### src/rtl/ula_arbitro.sv
// Two-port arbiter that time-shares one external combinational ula (add/sub).
// Build option ULA_ARB_PRIORIDADE_FIXA_EN: porta 0 always wins on contention instead of round-robin.
//
// state    | meaning
// OCIOSO   | idle; arbitrates req0/req1, latches winner's operands on grant
// EXECUTA  | operands held on ula_a/ula_b/ula_sel, ula output settling
// RESPONDE | resultado valid, done pulse to the winner
module ula_arbitro #(
  parameter int LARGURA = 16
) (
  input  logic               clk,
  input  logic               rst,
  input  logic               req0,
  input  logic [LARGURA-1:0] a0,
  input  logic [LARGURA-1:0] b0,
  input  logic               sel0,
  output logic               done0,
  input  logic               req1,
  input  logic [LARGURA-1:0] a1,
  input  logic [LARGURA-1:0] b1,
  input  logic               sel1,
  output logic               done1,
  output logic [LARGURA-1:0] resultado,
  output logic               ocupado,
  output logic [LARGURA-1:0] ula_a,
  output logic [LARGURA-1:0] ula_b,
  output logic               ula_sel,
  input  logic [LARGURA-1:0] ula_saida
);

  typedef enum logic [1:0] {OCIOSO, EXECUTA, RESPONDE} estado_t;

  estado_t estado, proximo;
  logic    vencedor;
  logic    concede;
  logic    escolha;
`ifndef ULA_ARB_PRIORIDADE_FIXA_EN
  logic    ultimo;
`endif

  always_comb begin
    proximo = estado;
    concede = 1'b0;
    escolha = 1'b0;
    case (estado)
      OCIOSO: begin
        if (req0 || req1) begin
          concede = 1'b1;
          proximo = EXECUTA;
`ifdef ULA_ARB_PRIORIDADE_FIXA_EN
          escolha = ~req0;
`else
          // on contention the port that was not served last wins
          escolha = (req0 && req1) ? ~ultimo : req1;
`endif
        end
      end
      EXECUTA:  proximo = RESPONDE;
      RESPONDE: proximo = OCIOSO;
      default:  proximo = OCIOSO;
    endcase
  end

  always_ff @(posedge clk) begin
    if (rst) begin
      estado    <= OCIOSO;
      vencedor  <= 1'b0;
      ula_a     <= '0;
      ula_b     <= '0;
      ula_sel   <= 1'b0;
      resultado <= '0;
`ifndef ULA_ARB_PRIORIDADE_FIXA_EN
      ultimo    <= 1'b1;
`endif
    end else begin
      estado <= proximo;
      if (concede) begin
        vencedor <= escolha;
        ula_a    <= escolha ? a1 : a0;
        ula_b    <= escolha ? b1 : b0;
        ula_sel  <= escolha ? sel1 : sel0;
      end
      if (estado == EXECUTA) resultado <= ula_saida;
`ifndef ULA_ARB_PRIORIDADE_FIXA_EN
      if (estado == RESPONDE) ultimo <= vencedor;
`endif
    end
  end

  assign done0   = (estado == RESPONDE) && !vencedor;
  assign done1   = (estado == RESPONDE) &&  vencedor;
  assign ocupado = (estado != OCIOSO);

endmodule

### config.mk
export PLATFORM = ihp-sg13g2
export DESIGN_NAME = ula_arbitro
export DESIGN_NICKNAME = d
export VERILOG_FILES = /design/src/rtl/ula_arbitro.sv
export SDC_FILE = /design/constraint.sdc
export NUM_CORES = 1
export LEC_CHECK = 0
export ABC_AREA = 1
export BUFFER_PORTS_ARGS = -buffer_cell sg13g2_buf_2
export CELL_PAD_IN_SITES_DETAIL_PLACEMENT = 1
export CELL_PAD_IN_SITES_GLOBAL_PLACEMENT = 1
export CORE_ASPECT_RATIO = 1.1
export CORE_MARGIN = 22
export CORE_UTILIZATION = 41
export DETAILED_ROUTE_END_ITERATION = 8
export PLACE_DENSITY_LB_ADDON = 0.1
export SETUP_SLACK_MARGIN = 0.2
export SYNTH_ARGS = -nofsm -noshare
export SYNTH_HDL_FRONTEND = slang
export SYNTH_SLANG_ARGS = --single-unit
### constraint.sdc
create_clock -name clk -period 1.4 [get_ports clk]
set_input_delay 0.07 -clock clk [delete_from_list [all_inputs] [get_ports clk]]
set_output_delay 0.07 -clock clk [all_outputs]
set_load 0.005 [all_outputs]
======== After elaboration in Yosys (flattened, before gate mapping) ========
Index checks and enable logic that the tools add are counted.
word-level totals
  logic and storage cells ................. 28
  input bits .............................. 86
  flip-flop bits (word level) ............. 53
cells by class
  reductions and logical operators ........ 7
  equality and inequality tests ........... 3
  bitwise logic cells ..................... 1
  mux-type cells .......................... 10
operator list
  operator            number
  $mux 16             2
  $mux 1              6
  $pmux 2 s2          1
  $logic_and 1x1->1   3
  $eq 2x1->1 const B  1
  $eq 2x2->1 const B  1
  $logic_not 2->1     1
  $mux 2              1
  $ne 2x2->1 const B  1
  $reduce_bool 2->1   1
  $logic_not 1->1     1
  $logic_or 1x1->1    1
  $not 1->1           1

======== Longest topological paths before layout ========
Gate-level depths: netlist (run 1).
  word-level depth ........................ 5
  gate-level depth with buffers ........... 7

======== Worst setup path after synthesis (run 1) ========
OpenSTA, ideal clock, no wires.
  path type ............................... register to register
  start point ............................. register estado[1]
  end point ............................... register ula_a[2]
  buffers on the path ..................... 2
  data required time ...................... 1.279 ns
  library setup time ...................... 0.121 ns
  setup slack ............................. 0.578 ns
  cell stages (with the launch flop) ...... 8
  arrival time ............................ 0.701 ns
  cells stage by stage .................... dfrbpq_1 -> nor2_2 -> o21ai_1 -> buf_8 -> buf_16 -> nand2b_1 -> nand2_1 -> a21oi_2
on the way
  longest elaborated chain between the ends .. 3
  elaborated cells between the ends (all ways) .. 4
  those cells by class .................... 3 x mux; 1 x reduce/logical
RTL lines
  what                      RTL line  RTL
  start: declaration        33        estado_t estado, proximo;
  start signal: assignment  76        estado <= proximo;
  $logic_not 2->1 (*)       45        case (estado)
  $mux 1                    45
  $mux 16                   79        ula_a <= escolha ? a1 : a0;
  end signal: assignment    79
  end: declaration          25        output logic [LARGURA-1:0] ula_a,
Mark *: on every way between the ends. The rest lies on a longest branch, timed or not.
A chain may end at the register's enable or synchronous reset.

======== Worst setup path after layout (run 1) ========
  start point ............................. register estado[1]
  end point ............................... register ula_b[10]
on the way
  longest elaborated chain between the ends .. 3
  elaborated cells between the ends (all ways) .. 4
  those cells by class .................... 3 x mux; 1 x reduce/logical
RTL lines
  what                    RTL line  RTL
  $logic_not 2->1 (*)     45
  $mux 1                  45
  $mux 16                 80        ula_b <= escolha ? b1 : b0;
  end signal: assignment  80
  end: declaration        26        output logic [LARGURA-1:0] ula_b,
Marked as above.

==> results.ini, run 1 <==
[timing]
holdWs_ns=0.0246
tightest_slew_ns=0.255
setup_viol=0
drv_fanout=0
slew_headroom_pct=89.8
final.setup.worst_slack_ns=0.289
hold_viol=0
fin_crit_sh_pct=79.3
skew_ns=0.00488
max_clock_freq_ghz=0.900
layout_min_cycle_time_ns=1.11
drv_slew=0
rsz0062_at_grt=no
fin_tns_setup_ns=0

[global_route]
grt_pass1_vias=3050
antenna_found_initial=0
grt_pass1_wl_um=21400
grt_max_degree=9
grt_usage_pct=7.36
gr-total-overflow=0

[clock_network]
htree_levels=3
cts_made_buffers=9
worstSkewPairLatency_ns=0.23
clock_sink_count=53
cts_buffer_depth=2
cts_tree=done
ctsRootBufferMaster=buf_4
clkSlewWorstSetupHoldPaths_ns=0.05

[floorplan]
io_pins=138
fp.dieH_um=169
coreArea_um2=13600
die_area_um2=26500
die_w_um=157
start_util_pct=42.4
tap_cells=0
rows=32

[yosys]
synth_warnings=1
synth.avg_cell_area_um2=15.4
ys_ff_latch=53
synth-seq-area-share_pct=44.8
syn_area_um2=5790
synth_area_leaders=dfrbpq_1, nand2_1, a21oi_2
yosys.area.top_type_share_pct=44.8
yosys.area.top_type=dfrbpq_1
synthCells=375
synth_cell_type_count=21

[critical_path]
required_ns=1.51
worstSetupPathType=reg2reg
arrival_ns=1.22
crit_path_start_kind=register
worstSetupEndpointType=register
critPathMaxFanout=8
r2r_slack_ns=0.29

[final_layout]
finalNetCount=695
area_delta_synth_final_pct=32.3
finalNonFillerCells=610
drive_gt1_share_pct=38.2
n_antenna_cell=0

[run_status]
outcome=finished clean

[detailed_routing]
drtAntennaViolNets=0
maxUsedRoutingLayer=Metal4
via_per_inst=4.58
metal3_length_um=5480
drc_errors=0
dr.first_iter.drc_count=103
vias=2792
wl_metal2_um=8890
wl_per_cell_um=23.7
metal4RoutedLength_um=64
wl_um=14400
dr.pass1.iters=4

[pwr]
p_per_area_nw_per_um2=468
p_leak_nw=358
max-vdd-ir-drop_mv=6.25

[placed_design]
gp_congestion=0.549
pre_cts_ws_ns=0.0777
port_buffers=137
hpwl_um=11800
place_inst=578

[hold_path]
worstHoldPathType=in2reg

[flow_run]
cap_violations=0

[sequential cells by signal, indices dropped and copies added, names as in the netlist]
register	flops
resultado	16
ula_a	16
ula_b	16
estado	2
ula_sel	1
ultimo	1
vencedor	1
[cell type report]
type                    instances  area [um^2]
fillers                       994         5980
tie cells                      53          385
flip-flops and latches         53         2600
repair buffers                193         1830
multi-input cells             244         2390
inverters                      55          312
clock buffers                   9          131
clock inverters                 3         16.3
[path summary, 6_finish.rpt]
path                startpoint            to  depth (start not counted)
setup / recovery     estado[1]     ula_b[10]                          8
hold / removal    ula_saida[8]  resultado[8]                          3
setup reg to reg     estado[1]     ula_b[10]                          8
hold reg to reg       vencedor      vencedor                          2
[cell usage after synthesis]
cell type and count:
nand2b_1 40, buf_1 3, nor2_1 2, nor3_1 2, buf_2 3, nand2_1 80, nand2_2 20, nand3_1 4
buf_16 3, inv_1 54, nor2_2 2, a21oi_2 29, dfrbpq_1 53, buf_4 1, nor2b_1 1, buf_8 12
nand2b_2 24, tiehi 1, inv_8 1, o21ai_1 19, a21oi_1 21
[kinds of logic after synthesis]
| family | Yosys count | synth area share (%) |
|---|---|---|
| other | 1 | 0.125 |
| DFF | 53 | 44.8 |
| and+or+nand+nor | 175 | 27.8 |
| buffers and inverters | 77 | 13.7 |
| AOI/OAI and AO/OA | 69 | 13.5 |
[critical path, cell delays in order, from the launching register on]
cell      delay (ns)
dfrbpq_1        0.23
nor2_2          0.12
nand3_1         0.12
buf_1           0.11
buf_1           0.11
buf_2           0.13
nand2_1         0.06
nand2_2         0.06
a21oi_2         0.05
[power breakdown]
part / internal [mW] / switching [mW] / total (mW)
clock network: 0.244 / 0.334 / 0.578
logic: 0.366 / 0.360 / 0.726
registers: 2.23 / 0.0495 / 2.28
[layout by cell type (no fill, tap or decap), types with 4 or more instances in the layout]
| cell type | instances |
|---|---|
| tiehi | 53 |
| dfrbpq_1 | 53 |
| nand3_1 | 4 |
| nand2_2 | 20 |
| nand2b_1 | 40 |
| dlygate4sd3_1 | 15 |
| buf_2 | 144 |
| o21ai_1 | 19 |
| buf_1 | 30 |
| buf_4 | 13 |
| nand2b_2 | 24 |
| nand2_1 | 80 |
| a21oi_2 | 29 |
| inv_1 | 57 |
| a21oi_1 | 21 |
[stage by stage]
step           utilization [%]  total power, mW  instance area [um^2]
5_1_grt                   56.1             3.76                  7660
3_3_place_gp              52.9             2.98                  7210
3_5_place_dp              52.9             3.01                  7210
2_1_floorplan                -             2.78                  6170
4_1_cts                   55.6             3.61                  7580
6_report                  56.1             3.58                  7660
[what timing repair did]
item | CTS | global route
hold buffers | 12 | 3
hold endpoints to repair | 14 | 3
resized for setup | 0 | 3
endpoints found under the setup margin | 26 | 31
pin swaps | 1 | 1
setup buffers | 3 | 2
[metal layers]
layer | up-vias | global-route usage (%)
Metal5 | - | 0
Metal3 | 20 | 10.0
Metal4 | 0 | 0
Metal1 | 1603 | -
Metal2 | 1169 | 20.6
Power figures use the tool's default switching activity.
==> run 2: changes to the inputs <==
CORE_UTILIZATION = 38   (was 41)
clock period = 1.1 ns   (was 1.4 ns; I/O delays follow)
==> results.ini, run 2 (synthesized netlist as in run 1, its figures left out) <==
[run_status]
outcome=finished clean  ; unchanged

[timing]
fin_tns_setup_ns=0  ; unchanged
skew_ns=0.00638  ; was 0.00488 ns
hold_viol=0  ; unchanged
slew_headroom_pct=92.6  ; was 89.8%
drv_slew=0  ; unchanged
drv_fanout=0  ; unchanged
fin_crit_sh_pct=86.8  ; was 79.3%
setup_viol=0  ; unchanged
rsz0062_at_grt=yes  ; was no
max_clock_freq_ghz=1.05  ; was 0.900 GHz
tightest_slew_ns=0.184  ; was 0.255 ns
layout_min_cycle_time_ns=0.955  ; was 1.11 ns

[hold_path]
worstHoldPathType=in2reg  ; unchanged

[clock_network]
clkSlewWorstSetupHoldPaths_ns=0.05  ; about the same
htree_levels=3  ; unchanged
clock_sink_count=53  ; unchanged
ctsRootBufferMaster=buf_4  ; unchanged
cts_buffer_depth=2  ; unchanged
worstSkewPairLatency_ns=0.24  ; was 0.23 ns
cts_made_buffers=9  ; unchanged
cts_tree=done  ; unchanged

[detailed_routing]
dr.first_iter.drc_count=87  ; was 103
via_per_inst=4.60  ; was 4.58
drtAntennaViolNets=0  ; unchanged
vias=2879  ; was 2,792
metal3_length_um=6010  ; was 5480 um
drc_errors=0  ; unchanged
wl_metal2_um=8880  ; was 8890 um
wl_um=15100  ; was 14,400 um
dr.pass1.iters=4  ; unchanged
metal4RoutedLength_um=184  ; was 64 um
wl_per_cell_um=24.1  ; was 23.7 um

[critical_path]
required_ns=1.22  ; was 1.51 ns
crit_path_start_kind=register  ; unchanged
worstSetupPathType=reg2reg  ; unchanged
arrival_ns=1.08  ; was 1.22 ns
worstSetupEndpointType=register  ; unchanged
critPathMaxFanout=7  ; was 8

[final_layout]
reg_top3=resultado: 16 flops, ula_a: 16 flops, ula_b: 16 flops  ; unchanged
finalInstanceArea_um2=8270  ; was 7660 um^2
layout_common_cells=buf_2, inv_1, tiehi  ; was buf_2, nand2_1, inv_1
final_common_cell=buf_2  ; unchanged
finalNetCount=711  ; was 695
drive_gt1_share_pct=47.1  ; was 38.2%
n_antenna_cell=0  ; unchanged
area_delta_synth_final_pct=42.8  ; was 32.3%

[flow_run]
cap_violations=0  ; unchanged

[placed_design]
hpwl_um=11800  ; about the same
port_buffers=137  ; unchanged
placed_area_um2=7290  ; was 7210 um^2
gp_congestion=0.545  ; was 0.549

[global_route]
grt_pass1_wl_um=22100  ; was 21,400 um
grt_max_degree=9  ; unchanged
antenna_found_initial=0  ; unchanged
grt_pass1_vias=3149  ; was 3,050
grt_usage_pct=7.08  ; was 7.36%
gr-total-overflow=0  ; unchanged

[floorplan]
coreArea_um2=15100  ; was 13,600 um^2
fp.dieH_um=173  ; was 169 um
io_pins=138  ; unchanged
tap_cells=0  ; unchanged
die_w_um=162  ; was 157 um
die_area_um2=28100  ; was 26,500 um^2
rows=34  ; was 32
start_util_pct=38.3  ; was 42.4%

[pwr]
p_leak_nw=426  ; was 358 nW
max-vdd-ir-drop_mv=6.75  ; was 6.25 mV
power_mw=4.74  ; was 3.58 mW
p_per_area_nw_per_um2=574  ; was 468 nW/um^2

run 2: changes by cell type in the layout (fill, tap and decap cells not counted), moves of 3 or more:
cell     before  now
nand2_1      80   48
nand2_2      20   52
buf_8         0   12
buf_1        30   21
buf_2       144  150
buf_16        0    3
run 2: final timing paths:
kind         startpoint       end  slack (ns)  cells after the start
max           estado[0]  ula_a[3]        0.15                      8
min               a0[6]  ula_a[6]        0.05                      4
max reg2reg   estado[0]  ula_a[3]        0.15                      8
min reg2reg    vencedor  vencedor        0.33                      2
run 2: area by class of cell:
cell class,count,area [um^2]
Fill cell,1085,6850
Sequential cell,53,2600
Tie cell,53,385
Timing Repair Buffer,209,2300
Multi-Input combinational cell,244,2520
Inverter,55,316
Clock buffer,9,131
Clock inverter,3,16.3
run 2: where the power goes:
part           switching (mW)  internal (mW)  total [mW]
Sequential             0.0651           2.84        2.90
Combinational           0.502          0.600        1.10
Clock                   0.427          0.310       0.738
run 2: metal layers:
layer	global-route usage [%]	up-vias	share of wire [%]
Metal5	0	-	0
Metal4	0	0	1.2
Metal3	10.4	18	40
Metal2	18.9	1230	59
Metal1	-	1631	-
run 2: timing repair:
item,in CTS,in global routing
setup buffers,9,7
hold endpoints to repair,19,0
pin swaps,2,4
endpoints found under the setup margin,49,52
hold buffers,17,0
resized for setup,30,50
run 2: worst max-delay path, cell delays in order (launching register included):
cell,delay (ns)
dfrbpq_2,0.21
nor2_2,0.08
nand3_1,0.12
buf_2,0.11
buf_8,0.09
buf_8,0.08
nand2_1,0.03
nand2_1,0.06
a21oi_2,0.06
run 2: stage by stage:
step	hold slack, ns	setup WS [ns]	util, %	cells
final	0.0527	0.145	54.7	626
after global routing	0.0377	0.0854	54.7	626
after CTS	0.0508	0.176	52.6	619
after detailed placement	0.199	0.0450	48.2	581
after global placement	0.198	0.120	48.2	581
after floorplan	0.108	0.278	-	427
==> run 3: changes to the inputs <==
GPL_TIMING_DRIVEN = 0   (was unset)
HOLD_SLACK_MARGIN = 0.06   (was unset)
PLACE_DENSITY_LB_ADDON = 0.12   (was 0.1)
==> results.ini, run 3 (synthesized netlist as in run 1, its figures left out) <==
[run_status]
outcome=finished clean  ; unchanged

[critical_path]
arrival_ns=0.95  ; was 1.08 ns
required_ns=1.04  ; was 1.22 ns
crit_path_start_kind=register  ; unchanged
worstSetupEndpointType=output port  ; was register
r2r_slack_ns=0.10  ; was 0.15 ns
r2r_cells=9  ; was 8
worstSetupPathType=reg2out  ; was reg2reg
critPathMaxFanout=3  ; was 7

[final_layout]
finalNetCount=746  ; was 711
n_antenna_cell=0  ; unchanged
drive_gt1_share_pct=50.8  ; was 47.1%
fin_util_pct=63.3  ; was 54.7%
finalNonFillerCells=661  ; was 626
reg_top3=resultado: 16 flops, ula_a: 16 flops, ula_b: 16 flops  ; unchanged
layout_common_cells=buf_2, nand2_2, inv_1  ; was buf_2, inv_1, tiehi
area_delta_synth_final_pct=65.3  ; was 42.8%
fill_cells=987  ; was 1,085
finalInstanceArea_um2=9570  ; was 8270 um^2
final_common_cell=buf_2  ; unchanged

[clock_network]
cts_tree=done  ; unchanged
clock_sink_count=53  ; unchanged
clkSlewWorstSetupHoldPaths_ns=0.05  ; about the same
cts_buffer_depth=2  ; unchanged
htree_levels=3  ; unchanged
cts_made_buffers=9  ; unchanged
ctsRootBufferMaster=buf_4  ; unchanged
worstSkewPairLatency_ns=0.23  ; was 0.24 ns

[timing]
tightest_slew_ns=0.216  ; was 0.184 ns
skew_ns=0.00370  ; was 0.00638 ns
max_clock_freq_ghz=0.990  ; was 1.05 GHz
fin_crit_sh_pct=91.8  ; was 86.8%
slew_headroom_pct=91.4  ; was 92.6%
layout_min_cycle_time_ns=1.01  ; was 0.955 ns
drv_fanout=0  ; unchanged
rsz0062_at_grt=yes  ; unchanged
final.setup.worst_slack_ns=0.0903  ; was 0.145 ns
setup_viol=0  ; unchanged
hold_viol=0  ; unchanged
drv_slew=0  ; unchanged

[global_route]
grt_usage_pct=7.76  ; was 7.08%
grt_use_metal3_pct=10.8  ; was 10.4%
grt_pass1_wl_um=24300  ; was 22,100 um
grt_use_metal4_pct=0  ; unchanged
gr-total-overflow=0  ; unchanged
antenna_found_initial=0  ; unchanged
grt_pass1_vias=3280  ; was 3,149
grt_max_degree=9  ; unchanged
grtUsagemetal2_pct=21.4  ; was 18.9%
grt-busiest-layer=Metal2  ; unchanged

[floorplan]
coreArea_um2=15100  ; unchanged
start_util_pct=38.3  ; unchanged
fp.dieH_um=173  ; unchanged
die_w_um=162  ; unchanged
die_area_um2=28100  ; unchanged
rows=34  ; unchanged
io_pins=138  ; unchanged
tap_cells=0  ; unchanged

[pwr]
p_sw_mw=1.12  ; was 0.995 mW
clock_power_share_pct=14.8  ; was 15.6%
p_leak_nw=374  ; was 426 nW
pwr-share-comb_pct=29.1  ; was 23.2%
max-vdd-ir-drop_mv=6.77  ; was 6.75 mV
switching_share_pct=21.6  ; was 21.0%
seq_power_share_pct=56.1  ; was 61.2%
p_per_area_nw_per_um2=540  ; was 574 nW/um^2
power_mw=5.17  ; was 4.74 mW
p_int_mw=4.05  ; was 3.75 mW

[placed_design]
place_inst=584  ; was 581
pre_cts_ws_ns=-0.0856  ; was 0.0450 ns
hpwl_um=12300  ; was 11,800 um
port_buffers=137  ; unchanged
placed_area_um2=7560  ; was 7290 um^2
gp_congestion=0.537  ; was 0.545

[detailed_routing]
drtAntennaViolNets=0  ; unchanged
metal4RoutedLength_um=347  ; was 184 um
via_per_inst=4.70  ; was 4.60
vias=3105  ; was 2,879
metal3_length_um=6380  ; was 6010 um
wl_per_cell_um=25.6  ; was 24.1 um
dr.first_iter.drc_count=98  ; was 87
dr.pass1.iters=4  ; unchanged
wl_metal2_um=10200  ; was 8880 um
drc_errors=0  ; unchanged
wl_um=16900  ; was 15,100 um

[flow_run]
cap_violations=0  ; unchanged

[hold_path]
worstHoldPathType=in2reg  ; unchanged
worstHoldPathCells=5  ; was 4

-- run 3: cell count changes in the layout (fill, tap and decap cells not counted), sizes merged --
cell | before | now
dlygate4sd3 | 17 | 35
buf | 201 | 218
-- run 3: final timing paths --
| path | start | to |
|---|---|---|
| worst min-delay path | b0[10] | ula_b[10] |
| worst min register to register | resultado[15] | resultado[15] |
| worst max register to register | estado[1] | ula_a[6] |
| worst max-delay path | estado[1] | ocupado |
-- run 3: power groups by stage --
stage	clock [mW]	sequential [mW]	combinational [mW]
floorplan	0	2.93	0.606
global placement	0	2.92	0.967
detailed placement	0	2.93	1.02
CTS	0.789	2.90	1.23
global route	0.854	2.91	1.62
finish	0.768	2.90	1.50
-- run 3: final cells by class --
cell class              count  area [um^2]  share of cell area (%)
plain buffers              22          610                    6.37
clock buffers               9          131                    1.36
clock inverters             3         16.3                   0.171
inverters                  55          332                    3.47
multi-input cells         244         2630                    27.5
flip-flops and latches     53         2600                    27.2
tie cells                  53          385                    4.02
repair buffers            222         2870                    30.0
-- run 3: worst max-delay path: stages (launching register included) --
cell and delay, ns:
dfrbpq_2 0.21, nor2_2 0.09, buf_1 0.09, buf_1 0.07, buf_1 0.07, buf_2 0.09
inv_2 0.03, buf_2 0.07
-- run 3: metrics by stage --
stage                     hold WS (ns)    TNS [ns]
after floorplan                  0.108           0
after global placement           0.197           0
after detailed placement         0.203       -1.92
after CTS                       0.0600           0
after global routing            0.0591  -0.0000629
final                           0.0674           0
-- run 3: timing repair --
item	CTS	global route
setup buffers	14	16
pin swaps	4	17
hold endpoints to repair	26	7
gates resized for setup	57	87
hold buffers	25	10
endpoints found under the setup margin	46	49
-- run 3: metal layers --
| layer | vias to the layer above | part of all wire, % |
|---|---|---|
| Metal2 | 1360 | 60 |
| Metal3 | 39 | 38 |
| Metal1 | 1704 | - |
| Metal5 | - | 0.047 |
| Metal4 | 2 | 2.0 |
